### src/rtl/io_in_pkg.sv
// io_in_pkg: shared constants and helpers for the switch/button input sampler.
// Register offsets (word index, addr[3:2]), default window base and debounce counter sizing.
package io_in_pkg;
    localparam logic [1:0]  IO_OFS_SW       = 2'd0;
    localparam logic [1:0]  IO_OFS_BTN_LVL  = 2'd1;
    localparam logic [1:0]  IO_OFS_BTN_EDGE = 2'd2;
    localparam logic [31:0] IO_BASE_DEFAULT = 32'h1001_0000;

    function automatic int cnt_width(input int cycles);
        return $clog2(cycles + 1);
    endfunction
endpackage

### src/rtl/io_debounce.sv
// io_debounce: one-bit 2-flop synchronizer followed by a stable-count debouncer.
// Ports: i_clk/i_reset clock and sync active-high reset; i_raw asynchronous input;
//        o_db debounced level; o_upd high in the cycle before o_db takes the new value.
module io_debounce
    import io_in_pkg::*;
#(
    parameter int   DEBOUNCE_CYCLES = 16,
    parameter logic RESET_VAL       = 1'b0
) (
    input  logic i_clk,
    input  logic i_reset,
    input  logic i_raw,
    output logic o_db,
    output logic o_upd
);
    localparam int             CW   = cnt_width(DEBOUNCE_CYCLES);
    localparam logic [CW-1:0]  LAST = CW'(DEBOUNCE_CYCLES - 1);

    logic          r_s1;
    logic          r_s2;
    logic          r_db;
    logic [CW-1:0] r_cnt;

    // Exposed so the owner can react on the very edge the debounced level flips.
    assign o_upd = (r_s2 != r_db) && (r_cnt == LAST);
    assign o_db  = r_db;

    always_ff @(posedge i_clk) begin
        if (i_reset) begin
            r_s1  <= RESET_VAL;
            r_s2  <= RESET_VAL;
            r_db  <= RESET_VAL;
            r_cnt <= '0;
        end else begin
            r_s1 <= i_raw;
            r_s2 <= r_s1;
            if (r_s2 == r_db)
                r_cnt <= '0;
            else if (o_upd) begin
                r_db  <= r_s2;
                r_cnt <= '0;
            end else
                r_cnt <= r_cnt + CW'(1);
        end
    end
endmodule

### src/rtl/io_input_sampler.sv
// io_input_sampler: debounced switches/buttons with sticky press capture, served as MMIO read registers.
// Ports: i_clk/i_reset clock and sync active-high reset; i_io_sw raw switches (1=up);
//        i_io_btn raw buttons (active-low); i_lsu_* MEM-stage load/store request;
//        o_lsu_rdata/o_lsu_hit registered read response; o_btn_evt OR of captured presses.
module io_input_sampler
    import io_in_pkg::*;
#(
    parameter logic [31:0] IO_BASE         = IO_BASE_DEFAULT,
    parameter int          DEBOUNCE_CYCLES = 16,
    parameter int          NUM_SW          = 18,
    parameter int          NUM_BTN         = 4
) (
    input  logic               i_clk,
    input  logic               i_reset,
    input  logic [NUM_SW-1:0]  i_io_sw,
    input  logic [NUM_BTN-1:0] i_io_btn,
    input  logic [31:0]        i_lsu_addr,
    input  logic               i_lsu_rden,
    input  logic               i_lsu_wren,
    input  logic [31:0]        i_lsu_wdata,
    output logic [31:0]        o_lsu_rdata,
    output logic               o_lsu_hit,
    output logic               o_btn_evt
);
    logic [NUM_SW-1:0]  w_db_sw;
    logic [NUM_SW-1:0]  w_sw_upd;
    logic [NUM_BTN-1:0] w_db_btn;
    logic [NUM_BTN-1:0] w_btn_upd;
    logic [NUM_BTN-1:0] w_btn_lvl;
    logic [NUM_BTN-1:0] w_press;
    logic [NUM_BTN-1:0] w_clr;
    logic               w_hit;
    logic [1:0]         w_ofs;
    logic [31:0]        w_rdata;
    logic               w_unused;
    logic [NUM_BTN-1:0] r_edge;
    logic [31:0]        r_rdata;
    logic               r_hit;

    for (genvar i = 0; i < NUM_SW; i++) begin : g_sw
        io_debounce #(.DEBOUNCE_CYCLES(DEBOUNCE_CYCLES), .RESET_VAL(1'b0)) u_db (
            .i_clk(i_clk), .i_reset(i_reset), .i_raw(i_io_sw[i]),
            .o_db(w_db_sw[i]), .o_upd(w_sw_upd[i])
        );
    end

    // Buttons idle high, so their debounce state resets to "released".
    for (genvar i = 0; i < NUM_BTN; i++) begin : g_btn
        io_debounce #(.DEBOUNCE_CYCLES(DEBOUNCE_CYCLES), .RESET_VAL(1'b1)) u_db (
            .i_clk(i_clk), .i_reset(i_reset), .i_raw(i_io_btn[i]),
            .o_db(w_db_btn[i]), .o_upd(w_btn_upd[i])
        );
    end

    // Byte lanes, upper store bits and switch update strobes carry no meaning here.
    assign w_unused = ^{i_lsu_addr[1:0], i_lsu_wdata[31:NUM_BTN], w_sw_upd};

    assign w_btn_lvl = ~w_db_btn;
    // A released bit that is about to flip becomes pressed on this edge.
    assign w_press   = w_btn_upd & w_db_btn;
    assign w_hit     = i_lsu_addr[31:4] == IO_BASE[31:4];
    assign w_ofs     = i_lsu_addr[3:2];
    assign w_clr     = (i_lsu_wren && w_hit && w_ofs == IO_OFS_BTN_EDGE) ? i_lsu_wdata[NUM_BTN-1:0] : '0;
    assign w_rdata   = (w_ofs == IO_OFS_SW)       ? 32'(w_db_sw)   :
                       (w_ofs == IO_OFS_BTN_LVL)  ? 32'(w_btn_lvl) :
                       (w_ofs == IO_OFS_BTN_EDGE) ? 32'(r_edge)    : '0;

    always_ff @(posedge i_clk) begin
        if (i_reset) begin
            r_edge  <= '0;
            r_rdata <= '0;
            r_hit   <= 1'b0;
        end else begin
            // OR-ing presses after the clear makes a new press win over W1C.
            r_edge  <= (r_edge & ~w_clr) | w_press;
            r_rdata <= (i_lsu_rden && w_hit) ? w_rdata : '0;
            r_hit   <= i_lsu_rden && w_hit;
        end
    end

    assign o_lsu_rdata = r_rdata;
    assign o_lsu_hit   = r_hit;
    assign o_btn_evt   = |r_edge;
endmodule

### config.mk
export PLATFORM = ihp-sg13g2
export DESIGN_NAME = io_input_sampler
export DESIGN_NICKNAME = d
export VERILOG_FILES = /design/src/rtl/io_in_pkg.sv /design/src/rtl/io_debounce.sv /design/src/rtl/io_input_sampler.sv
export SDC_FILE = /design/constraint.sdc
export NUM_CORES = 1
export LEC_CHECK = 0
export ABC_CLOCK_PERIOD_IN_PS = 1600
export BUFFER_PORTS_ARGS = -buffer_cell sg13g2_buf_2
export CAP_MARGIN = 20
export CORE_ASPECT_RATIO = 1.2
export CORE_UTILIZATION = 50
export CTS_CLUSTER_SIZE = 8
export DETAILED_ROUTE_END_ITERATION = 10
export PLACE_DENSITY = 0.79
export SLEW_MARGIN = 20
export SYNTH_ARGS = -nofsm -noshare
export SYNTH_HDL_FRONTEND = slang
export SYNTH_SLANG_ARGS = --single-unit
### constraint.sdc
create_clock -name i_clk -period 1.6 [get_ports i_clk]
set_input_delay 0.32 -clock i_clk [delete_from_list [all_inputs] [get_ports i_clk]]
set_output_delay 0.32 -clock i_clk [all_outputs]
set_load 0.005 [all_outputs]
==> impl_summary.log, run 1 <==
[metrics] post-synthesis instance total: 718
[metrics] Worst Path Class, Setup: flip-flop to primary output
[metrics] clock network fraction of total power: approximately two fifths
[metrics] Vias/cell: approximately 5
[metrics] required time of the worst setup path: between 1 and 1.5 ns
[metrics] part of the power in registers: 59.3%
[metrics] cell area after synthesis: roughly 15000 µm²
[metrics] TritonCTS clock tree: built
[metrics] number of iterations in the first detailed-routing pass: 4
[metrics] Clock Skew: 0.00446 ns
[metrics] grt total ovfl: 0
[metrics] IO Port Bufs: 79
[metrics] Die Ht: 223 µm
[metrics] total of cells resized after clock tree synthesis: 0
[metrics] fraction of layout instances using a drive strength above 1: 12.5%
[metrics] total clock buffers created by CTS: 49
[metrics] total area of multi-input combinational cells: 4760 µm²
[metrics] number of buffers inserted by hold repair at cts: 0
[metrics] relative slew slack: roughly 90%
[metrics] internal power of the cells: ~0.0098 W
[metrics] level count of the clock H-tree: 5
[metrics] number of violations of the max-capacitance limit: 0
[metrics] Final Cycle Share: around three quarters
[metrics] wire length after detailed routing: 20800 µm
[metrics] combined global-route utilization of all metal layers: 6.68%
[metrics] Yosys reg bits: 199
[metrics] most frequent cell after synthesis: sg13g2_dfrbpq_1
[metrics] share of the yosys chip area belonging to registers: between 60% and 70%
[metrics] maximum clock insertion buffer count: 3
[metrics] antenna-violating nets left: 0
[metrics] total inserted antenna cells: 0
[metrics] clock network latency to the later pin of the worst-skew pair: 0.37 ns
[metrics] total count of hold-check failures in the final report: 0
[metrics] run status: finished with violations
[metrics] DRC marker count from the first detailed-route iteration: 226
[metrics] ranking of synthesized cells by instance count: sg13g2_dfrbpq_1, sg13g2_nor2_1, sg13g2_nand2_1, sg13g2_xor2_1, sg13g2_nor2b_1
[metrics] count of yosys warnings during synthesis: 1
[metrics] Clock Pin Slew Worst Setup and Hold Paths: 0.03 ns
[metrics] Finish-stage setup viols: 0
[metrics] worst slack at placement: 0.117 ns
[metrics] actual transition at the worst max-transition pin: ~0.24 ns
[metrics] endpoint arrival time on the critical path: around 0.88 ns
[metrics] DP Wirelength: approximately 16000 µm
[metrics] classification of the worst-slack hold path: primary input to flip-flop
[metrics] cell row count: between 40 and 50
[metrics] # Post-CTS Setup Buffers: 0
[metrics] Horiz. Die Dim: 192 µm
[metrics] ranking of synthesized cells by area: sg13g2_dfrbpq_1, sg13g2_xor2_1, sg13g2_nor2_1
[metrics] post-synth cell types: 25
[metrics] number of global-route vias before repair: ~5400
[metrics] WL per Instance: slightly below 20 µm
[metrics] peak supply drop: approximately 6.1 mV
[metrics] count of clock tree sinks: ~200
[metrics] top flip-flop cell by instance count after synthesis: sg13g2_dfrbpq_1
[metrics] CP max FO: 3
[metrics] register cell area after layout: roughly 10000 µm²
[metrics] endpoint kind of the worst setup timing path: primary output
[metrics] via count: approximately 5200
[metrics] power density relative to cell area: a little over 600 nW/µm²
[metrics] number of pins with negative max-slew slack in the final report: 0
[metrics] portion of synthesized cell area occupied by the leading cell type: ~66%
[metrics] number of fill cells: approximately 1400
[metrics] first-pass GRT wire length: 33700 µm
[metrics] NetSw: 0.00162 W
[metrics] violations in the final reports: fanout limit
[metrics] average size of a mapped cell: 20.6 µm²
[metrics] post-synthesis to final-layout area growth: 25.6%
[metrics] final setup slack of the worst path: ~0.4 ns
[metrics] Root Buffer Master: sg13g2_buf_8
[metrics] post-layout minimum cycle time: 1.20 ns
[metrics] die area: around 43000 µm²
[metrics] effective utilization at floorplan: about half
[metrics] max-fanout violation count: 1
[metrics] Sw Ratio: approximately 14%
[metrics] largest net degree at the start of global routing: 17
[metrics] number of antenna violations at the first check in global routing: 0
[metrics] net count reported at finish: 1148
[metrics] setup repair after global routing missed its margin: false
[metrics] area leader, netlist: sg13g2_dfrbpq_1
[metrics] TAP cells: 0
[metrics] kind of launch point of the worst setup path: flip-flop
[metrics] Setup Total Neg Slack: 0 ns
[metrics] combinational fraction of design power: ~1.9%
[metrics] routability congestion estimate: roughly 0.5
[metrics] total DRC errors in the routed layout: 0
[metrics] leak pwr: between 700 and 800 nW
[metrics] Peak Freq: 0.833 GHz
[metrics] count of boundary I/O pins: 124
[metrics] standard cell core area: 29000 µm²
## final timing paths
check / from / depth (start not counted) / endpoint / slack (ns)
worst max-delay path: r_edge[1]$_SDFF_PP0_ / 2 / o_btn_evt / 0.40
worst min-delay path: i_io_sw[3] / 2 / g_sw[3].u_db.r_s1$_SDFF_PP0_ / 0.1
worst max register to register: g_btn[1].u_db.r_cnt[0]$_SDFF_PP0_ / 4 / r_edge[1]$_SDFF_PP0_ / 0.62
worst min register to register: g_sw[11].u_db.r_s1$_SDFF_PP0_ / 1 / g_sw[11].u_db.r_s2$_SDFF_PP0_ / 0.26
## cell usage in the layout (no fill, tap or decap), drive strengths merged, types with 22 or more instances in the layout
cell,count
a21oi,26
and4,22
buf,155
dfrbpq,199
nand2,68
nand3,27
nand4,23
nor2,114
nor2b,46
o21ai,26
tiehi,199
xnor2,22
xor2,66
## per-stage QoR
| step | hold slack, ns | util, % | total power, W | cell area (µm²) | instances |
|---|---|---|---|---|---|
| floorplan | 0.246 | - | 0.00699 | 16300 | 929 |
| global placement | 0.248 | 58.7 | 0.00706 | 17000 | 1007 |
| detailed placement | 0.249 | 58.7 | 0.00707 | 17000 | 1007 |
| CTS | 0.0724 | 64.0 | 0.0115 | 18600 | 1063 |
| global route | 0.0591 | 64.0 | 0.0118 | 18600 | 1063 |
| finish | 0.0952 | 64.0 | 0.0115 | 18600 | 1063 |
## registers in the layout (all words and copies together), names as in the netlist
signal            count
g_sw.u_db.r_cnt      90
g_btn.u_db.r_s1       4
g_btn.u_db.r_s2       4
o_lsu_hit             1
g_btn.u_db.r_cnt     20
r_edge                4
g_sw.u_db.r_s1       18
o_lsu_rdata          18
g_sw.u_db.r_s2       18
g_btn.u_db.o_db       4
g_sw.u_db.o_db       18
## power by group through the flow
stage | clock network [W] | logic [W] | registers [W]
6_report | 0.00445 | 0.000220 | 0.00680
5_1_grt | 0.00473 | 0.000254 | 0.00680
3_5_place_dp | 0 | 0.000212 | 0.00686
3_3_place_gp | 0 | 0.000208 | 0.00685
2_1_floorplan | 0 | 0.000142 | 0.00685
4_1_cts | 0.00452 | 0.000214 | 0.00680
## layout make-up
cell class | count | area share, %
tie cells | 213 | 8.33
multi-input cells | 482 | 25.6
clock inverters | 7 | 0.205
repair buffers | 106 | 5.01
clock buffers | 49 | 8.10
inverters | 7 | 0.205
flip-flops and latches | 199 | 52.5
## worst max-delay path, stage by stage, from the launching register on
cell             delay (ns)
sg13g2_dfrbpq_1        0.19
sg13g2_or4_1           0.23
sg13g2_buf_2           0.09
## cell families after synthesis
kind of cell / after synthesis / synth area share, %
buf+inv: 35 / 1.77
xor+xnor: 88 / 8.64
other cells: 2 / 0.0982
flops: 199 / 66.0
compound gates: 56 / 3.49
simple gates: 338 / 20.0
## layer usage
| layer | routed length [µm] | up-vias | track usage, % |
|---|---|---|---|
| Metal2 | 12400 | 2148 | 17.6 |
| Metal1 | - | 3025 | - |
| Metal4 | 206 | 0 | 0 |
| Metal3 | 8230 | 44 | 9.84 |
| Metal5 | 0 | - | 0 |
Note: power is estimated with default switching activity, not from simulation.
==> inputs of run 2 (changes only) <==
Settings changed: ABC_CLOCK_PERIOD_IN_PS 1600 to 1020, PLACE_DENSITY 0.79 to 0.82.
Clock period 1.6 ns to 1.02 ns, I/O delays scaled along.
==> run 2 against run 1 <==
Compared with the run above: final cell count is 3.3% higher; highest routed layer unchanged; count of clock-buffer cells in the layout stayed put; sequential power is 57% higher; clock power is 56% higher; largest cell class unchanged; the run ends with fanout limit, setup timing unresolved; routed wire length is 6.0% higher; largest power group unchanged; core utilization is 1.9 points higher; hold slack worse by 0.019 ns; first-iteration DRC count is 22% lower.
==> impl_summary.log, run 2 (synthesis results as in run 1) <==
[metrics] count of placed standard cells including taps: 1017 (+0.99%)
[metrics] kind of launch point of the worst setup path: flip-flop
[metrics] clock network latency to the later pin of the worst-skew pair: 0.37 ns (about the same)
[metrics] top flop regs: g_sw.u_db.r_cnt (90), g_btn.u_db.r_cnt (20)
[metrics] CP max FO: 2 (-1)
[metrics] Root Buffer Master: sg13g2_buf_8
[metrics] number of pins with negative max-slew slack in the final report: 0 (unchanged)
[metrics] CP bufs+invs: 1 (unchanged)
[metrics] max-fanout violation count: 1 (unchanged)
[metrics] relative slew slack: 90.7% (+0.42 points)
[metrics] routability congestion estimate: 0.503 (+1.0%)
[metrics] setup repair after global routing missed its margin: true
[metrics] largest net degree at the start of global routing: 17 (unchanged)
[metrics] classification of the worst-slack hold path: primary input to flip-flop
[metrics] standard cell core area: 29000 µm² (unchanged)
[metrics] maximum clock insertion buffer count: 3 (unchanged)
[metrics] final instance count without filler cells: 1098 (+3.3%)
[metrics] Worst Path Class, Setup: flip-flop to primary output
[metrics] Peak Freq: about 0.93 GHz
[metrics] number of violations of the max-capacitance limit: 0 (unchanged)
[metrics] count of clock tree sinks: 199 (unchanged)
[metrics] wire length after detailed routing: 22100 µm (+6.0%)
[metrics] DP Wirelength: 16300 µm (+5.3%)
[metrics] post-synthesis to final-layout area growth: 29.3%
[metrics] summed area of non-filler cells in the final layout: 19100 µm² (+3.0%)
[metrics] count of boundary I/O pins: 124 (unchanged)
[metrics] routing usage on Metal2: 18.7% (+1.2 points)
[metrics] first-pass GRT wire length: 35000 µm (+3.9%)
[metrics] crit path cell chain: or4_1, buf_2
[metrics] power density relative to cell area: 944 nW/µm² (+53%)
[metrics] TAP cells: 0 (unchanged)
[metrics] WL per Instance: 20.1 µm (+2.6%)
[metrics] number of global-route vias before repair: 5665 (+4.9%)
[metrics] combined global-route utilization of all metal layers: 6.95% (+0.28 points)
[metrics] global route hottest layer: Metal2
[metrics] DRC marker count from the first detailed-route iteration: 177 (-22%)
[metrics] required time of the worst setup path: 0.82 ns (-0.46 ns)
[metrics] Clock Skew: 0.00611 ns (+0.00165 ns)
[metrics] register with the most flip-flops: g_sw.u_db.r_cnt
[metrics] highest-delay cell along the critical path: sg13g2_or4_1
[metrics] Metal3 Use GR: 9.89% (+0.049 points)
[metrics] fraction of layout instances using a drive strength above 1: 13.7% (+1.1 points)
[metrics] endpoint kind of the worst setup timing path: primary output
[metrics] Die Ht: 223 µm (unchanged)
[metrics] run status: finished with violations
[metrics] leak pwr: 742 nW (-2.4%)
[metrics] Vias/cell: 4.94 (+0.75%)
[metrics] cell row count: 49 (unchanged)
[metrics] Worst Hold Depth: 3 (+1)
[metrics] level count of the clock H-tree: 5 (unchanged)
[metrics] Horiz. Die Dim: 192 µm (unchanged)
[metrics] total count of hold-check failures in the final report: 0 (unchanged)
[metrics] final setup slack of the worst path: -0.0520 ns (-0.452 ns)
[metrics] placed inst area: 17200 µm² (+0.91%)
[metrics] number of fill cells: 1321 (-4.1%)
[metrics] actual transition at the worst max-transition pin: 0.232 ns (-0.0105 ns)
[metrics] TritonCTS clock tree: built
[metrics] IO Port Bufs: 79 (unchanged)
[metrics] effective utilization at floorplan: 51.0% (unchanged)
[metrics] cell family with most CP delay: simple AND/OR/NAND/NOR gates
[metrics] Reg2Reg Depth: 4 (unchanged)
[metrics] die area: 42900 µm² (unchanged)
[metrics] largest stage delay on the critical path: 0.22 ns (about the same)
[metrics] overall power after layout: 0.0180 W (+57%)
[metrics] net count reported at finish: 1183 (+3.0%)
[metrics] most frequent cells in the layout: sg13g2_tiehi, sg13g2_dfrbpq_1, sg13g2_nor2_1, sg13g2_buf_2, sg13g2_nand2_1
[metrics] instance count on the critical path: 2 (unchanged)
[metrics] number of flip-flops in the largest register: 90 (unchanged)
[metrics] leading cell type in the layout, fill and taps excluded: sg13g2_tiehi
[metrics] post-layout minimum cycle time: ~1.1 ns
[metrics] via count: 5429 (+4.1%)
[metrics] number of antenna violations at the first check in global routing: 0 (unchanged)
[metrics] total DRC errors in the routed layout: 0 (unchanged)
[metrics] grt Metal4 use: 0% (unchanged)
[metrics] violations in the final reports: fanout limit, setup timing
[metrics] antenna-violating nets left: 0 (unchanged)
[metrics] Clock Pin Slew Worst Setup and Hold Paths: 0.03 ns (about the same)
[metrics] Final Cycle Share: 105%
[metrics] peak supply drop: 11.2 mV (+84%)
[metrics] total clock buffers created by CTS: 49 (unchanged)
[metrics] endpoint arrival time on the critical path: 0.87 ns (about the same)
[metrics] number of iterations in the first detailed-routing pass: 4 (unchanged)
[metrics] Finish-stage setup viols: 1 (+1)
[metrics] total inserted antenna cells: 0 (unchanged)
[metrics] grt total ovfl: 0 (unchanged)
## run 2: changes by cell type in the layout (fill, tap and decap cells not counted)
cell,delta
sg13g2_buf_2,+7
sg13g2_dfrbpq_2,+3
sg13g2_buf_1,+2
sg13g2_dfrbpq_1,-3
sg13g2_dlygate4sd3_1,+22
sg13g2_nor4_2,+3
sg13g2_buf_4,+2
sg13g2_nor4_1,-3
sg13g2_buf_8,+2
## run 2: per-layer routing
metal	share of wire, %	vias to the layer above	wire length [µm]
Metal2	61	2299	13400
Metal4	0.52	0	114
Metal3	39	34	8560
Metal5	0	-	0
Metal1	-	3096	-
## run 2: worst paths after layout
kind / start / endpoint / slack [ns]
setup / recovery: r_edge[3]$_SDFF_PP0_ / o_btn_evt / -0.05
hold / removal: i_lsu_wdata[2] / r_edge[2]$_SDFF_PP0_ / 0.08
setup reg to reg: g_btn[0].u_db.r_cnt[0]$_SDFF_PP0_ / r_edge[0]$_SDFF_PP0_ / 0.14
hold reg to reg: g_sw[3].u_db.r_s1$_SDFF_PP0_ / g_sw[3].u_db.r_s2$_SDFF_PP0_ / 0.25
## run 2: worst reg2reg max path: stages, from the launching register on
cell and delay, ns:
sg13g2_dfrbpq_1 0.23, sg13g2_nand4_1 0.16, sg13g2_nor4_1 0.20, sg13g2_o21ai_1 0.10
sg13g2_a21oi_1 0.07
## run 2: through the flow
step                      hold WS [ns]  TNS (ns)  setup WS [ns]  utilization [%]
after detailed placement         0.248     -9.69         -0.257             59.3
after floorplan                  0.246    -0.669        -0.0586                -
final                           0.0761   -0.0520        -0.0520             65.9
after CTS                       0.0663   -0.0772        -0.0772             65.9
after global routing            0.0697    -0.100         -0.100             65.9
after global placement           0.248     -7.96         -0.217             59.3
## run 2: power by group
| group | internal [W] | total, W | switching (W) |
|---|---|---|---|
| clock network | 0.00467 | 0.00696 | 0.00229 |
| registers | 0.0106 | 0.0107 | 0.0000413 |
| logic | 0.000193 | 0.000420 | 0.000226 |
## run 2: timing repair
action,in CTS,in global routing
gates resized for setup,2,2
pin swaps,1,1
setup endpoints to repair,1,2
setup buffers,1,2
hold endpoints to repair,22,0
gates cloned,0,0
hold buffers,22,0
## run 2: final cells by class
cell class,instances,area (µm²),area share [%]
sequential,199,9750,51.0
timing repair buffer,141,1440,7.56
clock inverter,7,38.1,0.199
tie,213,1550,8.09
inverter,7,38.1,0.199
multi-input combinational,482,4790,25.1
clock buffer,49,1500,7.87
==> inputs of run 3 (changes only) <==
Settings changed: CORE_UTILIZATION 50 to 51, MAX_ROUTING_LAYER set to Metal4, PLACE_DENSITY 0.82 to 0.83, RECOVER_POWER set to 50.
==> run 3 against run 2 <==
Compared with the run above: flip-flop and latch count is the same; count of clock-buffer cells in the layout is the same; combinational power grew 5.2%; core utilization grew 2.5 points; critical path depth is the same; clock power is essentially flat; hold slack gained 0.0045 ns; the flow still finishes with violations (fanout limit, setup timing); largest power group unchanged; sequential power is essentially flat; clock skew grew 0.0014 ns.
==> impl_summary.log, run 3 (synthesis results as in run 1) <==
[metrics] Clock Skew: 0.00752 ns (+0.00142 ns)
[metrics] grt total ovfl: 0 (unchanged)
[metrics] largest net degree at the start of global routing: 17 (unchanged)
[metrics] wire length after detailed routing: 22000 µm (-0.37%)
[metrics] classification of the worst-slack hold path: primary input to flip-flop
[metrics] maximum clock insertion buffer count: 3 (unchanged)
[metrics] DRC marker count from the first detailed-route iteration: 262 (+48%)
[metrics] Finish-stage setup viols: 1 (unchanged)
[metrics] violations in the final reports: fanout limit, setup timing
[metrics] number of pins with negative max-slew slack in the final report: 0 (unchanged)
[metrics] cell row count: 48 (-2.0%)
[metrics] actual transition at the worst max-transition pin: 0.278 ns (+0.0459 ns)
[metrics] number of antenna violations at the first check in global routing: 0 (unchanged)
[metrics] TAP cells: 0 (unchanged)
[metrics] register with the most flip-flops: g_sw.u_db.r_cnt
[metrics] number of flip-flops in the largest register: 90 (unchanged)
[metrics] Die Ht: 221 µm (-0.83%)
[metrics] final setup slack of the worst path: -0.0618 ns (-0.00979 ns)
[metrics] power density relative to cell area: 938 nW/µm² (-0.67%)
[metrics] Root Buffer Master: sg13g2_buf_8
[metrics] CP max FO: 2 (unchanged)
[metrics] relative slew slack: 88.9% (-1.8 points)
[metrics] first-pass GRT wire length: 35500 µm (+1.5%)
[metrics] effective utilization at floorplan: 52.5% (+1.5 points)
[metrics] peak supply drop: 19.4 mV (+73%)
[metrics] run status: finished with violations
[metrics] via count: 5423 (-0.11%)
[metrics] post-synthesis to final-layout area growth: 30.2%
[metrics] total inserted antenna cells: 0 (unchanged)
[metrics] count of clock tree sinks: 199 (unchanged)
[metrics] combined global-route utilization of all metal layers: 9.94% (+3.0 points)
[metrics] total count of hold-check failures in the final report: 0 (unchanged)
[metrics] DP Wirelength: 16100 µm (-1.4%)
[metrics] top flop regs: g_sw.u_db.r_cnt (90), g_btn.u_db.r_cnt (20)
[metrics] post-layout minimum cycle time: 1.08 ns (+0.00979 ns)
[metrics] number of global-route vias before repair: 5667 (+0.035%)
[metrics] leading cell type in the layout, fill and taps excluded: sg13g2_tiehi
[metrics] endpoint kind of the worst setup timing path: primary output
[metrics] Peak Freq: 0.924 GHz (-0.90%)
[metrics] clock network latency to the later pin of the worst-skew pair: 0.37 ns (about the same)
[metrics] worst slack at placement: -0.276 ns (-0.0194 ns)
[metrics] most frequent cells in the layout: sg13g2_tiehi, sg13g2_dfrbpq_1, sg13g2_nor2_1, sg13g2_buf_2, sg13g2_nand2_1
[metrics] Final Cycle Share: 106% (+0.96 points)
[metrics] total DRC errors in the routed layout: 0 (unchanged)
[metrics] setup repair after global routing missed its margin: true
[metrics] leak pwr: 680 nW (-8.3%)
[metrics] Worst Path Class, Setup: flip-flop to primary output
[metrics] post-route worst hold slack: 0.0805 ns (+0.00447 ns)
[metrics] fraction of layout instances using a drive strength above 1: 13.6% (-0.099 points)
[metrics] total clock buffers created by CTS: 49 (unchanged)
[metrics] number of fill cells: 1267 (-4.1%)
[metrics] kind of launch point of the worst setup path: flip-flop
[metrics] TritonCTS clock tree: built
[metrics] number of violations of the max-capacitance limit: 0 (unchanged)
[metrics] net count reported at finish: 1191 (+0.68%)
[metrics] max-fanout violation count: 1 (unchanged)
[metrics] antenna-violating nets left: 0 (unchanged)
[metrics] WL per Instance: 19.9 µm (-1.1%)
[metrics] Clock Pin Slew Worst Setup and Hold Paths: 0.03 ns (about the same)
[metrics] Vias/cell: 4.90 (-0.83%)
[metrics] required time of the worst setup path: 0.82 ns (about the same)
[metrics] Horiz. Die Dim: 190 µm (-0.80%)
[metrics] endpoint arrival time on the critical path: 0.88 ns (about the same)
[metrics] level count of the clock H-tree: 5 (unchanged)
[metrics] number of iterations in the first detailed-routing pass: 5 (+1)
[metrics] count of boundary I/O pins: 124 (unchanged)
[metrics] standard cell core area: 28100 µm² (-2.9%)
[metrics] routability congestion estimate: 0.624 (+24%)
[metrics] IO Port Bufs: 79 (unchanged)
[metrics] die area: 42200 µm² (-1.6%)
## run 3: worst max-delay path, cell delays in order (launching register included)
cell and delay, ns:
sg13g2_dfrbpq_2 0.18, sg13g2_or4_1 0.23, sg13g2_buf_2 0.09
## run 3: final timing paths
check / startpoint / to / slack [ns] / cells after the start
setup / recovery: r_edge[1]$_SDFF_PP0_ / o_btn_evt / -0.06 / 2
hold / removal: i_lsu_wdata[1] / r_edge[1]$_SDFF_PP0_ / 0.08 / 3
setup reg to reg: g_btn[0].u_db.r_cnt[0]$_SDFF_PP0_ / r_edge[0]$_SDFF_PP0_ / 0.08 / 4
hold reg to reg: g_sw[13].u_db.r_s1$_SDFF_PP0_ / g_sw[13].u_db.r_s2$_SDFF_PP0_ / 0.25 / 1
## run 3: cell type report
type                            instances  area [µm²]  area share, %
Inverter                                7        38.1          0.198
Clock buffer                           49        1500           7.81
Sequential cell                       199        9750           50.7
Multi-Input combinational cell        482        4790           24.9
Timing Repair Buffer                  149        1580           8.22
Clock inverter                          7        38.1          0.198
Tie cell                              213        1550           8.03
## run 3: what timing repair did
item | in CTS | in global routing
resized for setup | 2 | 1
setup endpoints to repair | 1 | 2
hold buffers | 22 | 0
pin swaps | 1 | 1
hold endpoints to repair | 22 | 0
setup buffers | 2 | 1
## run 3: power by group
| part | total (W) | internal, W | switching, W |
|---|---|---|---|
| combinational | 0.000442 | 0.000213 | 0.000229 |
| sequential | 0.0107 | 0.0106 | 0.0000412 |
| clock | 0.00695 | 0.00467 | 0.00227 |
| total | 0.0181 | 0.0155 | 0.00254 |
## run 3: metrics by stage
step / cell area (µm²) / std cells / setup TNS (ns) / utilization, % / power [W]
after floorplan: 16400 / 929 / -0.669 / - / 0.0110
after CTS: 19200 / 1105 / -0.0963 / 68.4 / 0.0181
after global routing: 19200 / 1106 / -0.121 / 68.4 / 0.0185
final: 19200 / 1106 / -0.0618 / 68.4 / 0.0181
after detailed placement: 17300 / 1025 / -6.79 / 61.6 / 0.0111
after global placement: 17300 / 1024 / -4.26 / 61.5 / 0.0111
## run 3: metal layers
metal | global-route usage (%) | wire length, µm
Metal3 | 9.79 | 8390
Metal2 | 20.1 | 13200
Metal5 | - | 0
Metal4 | 0 | 364
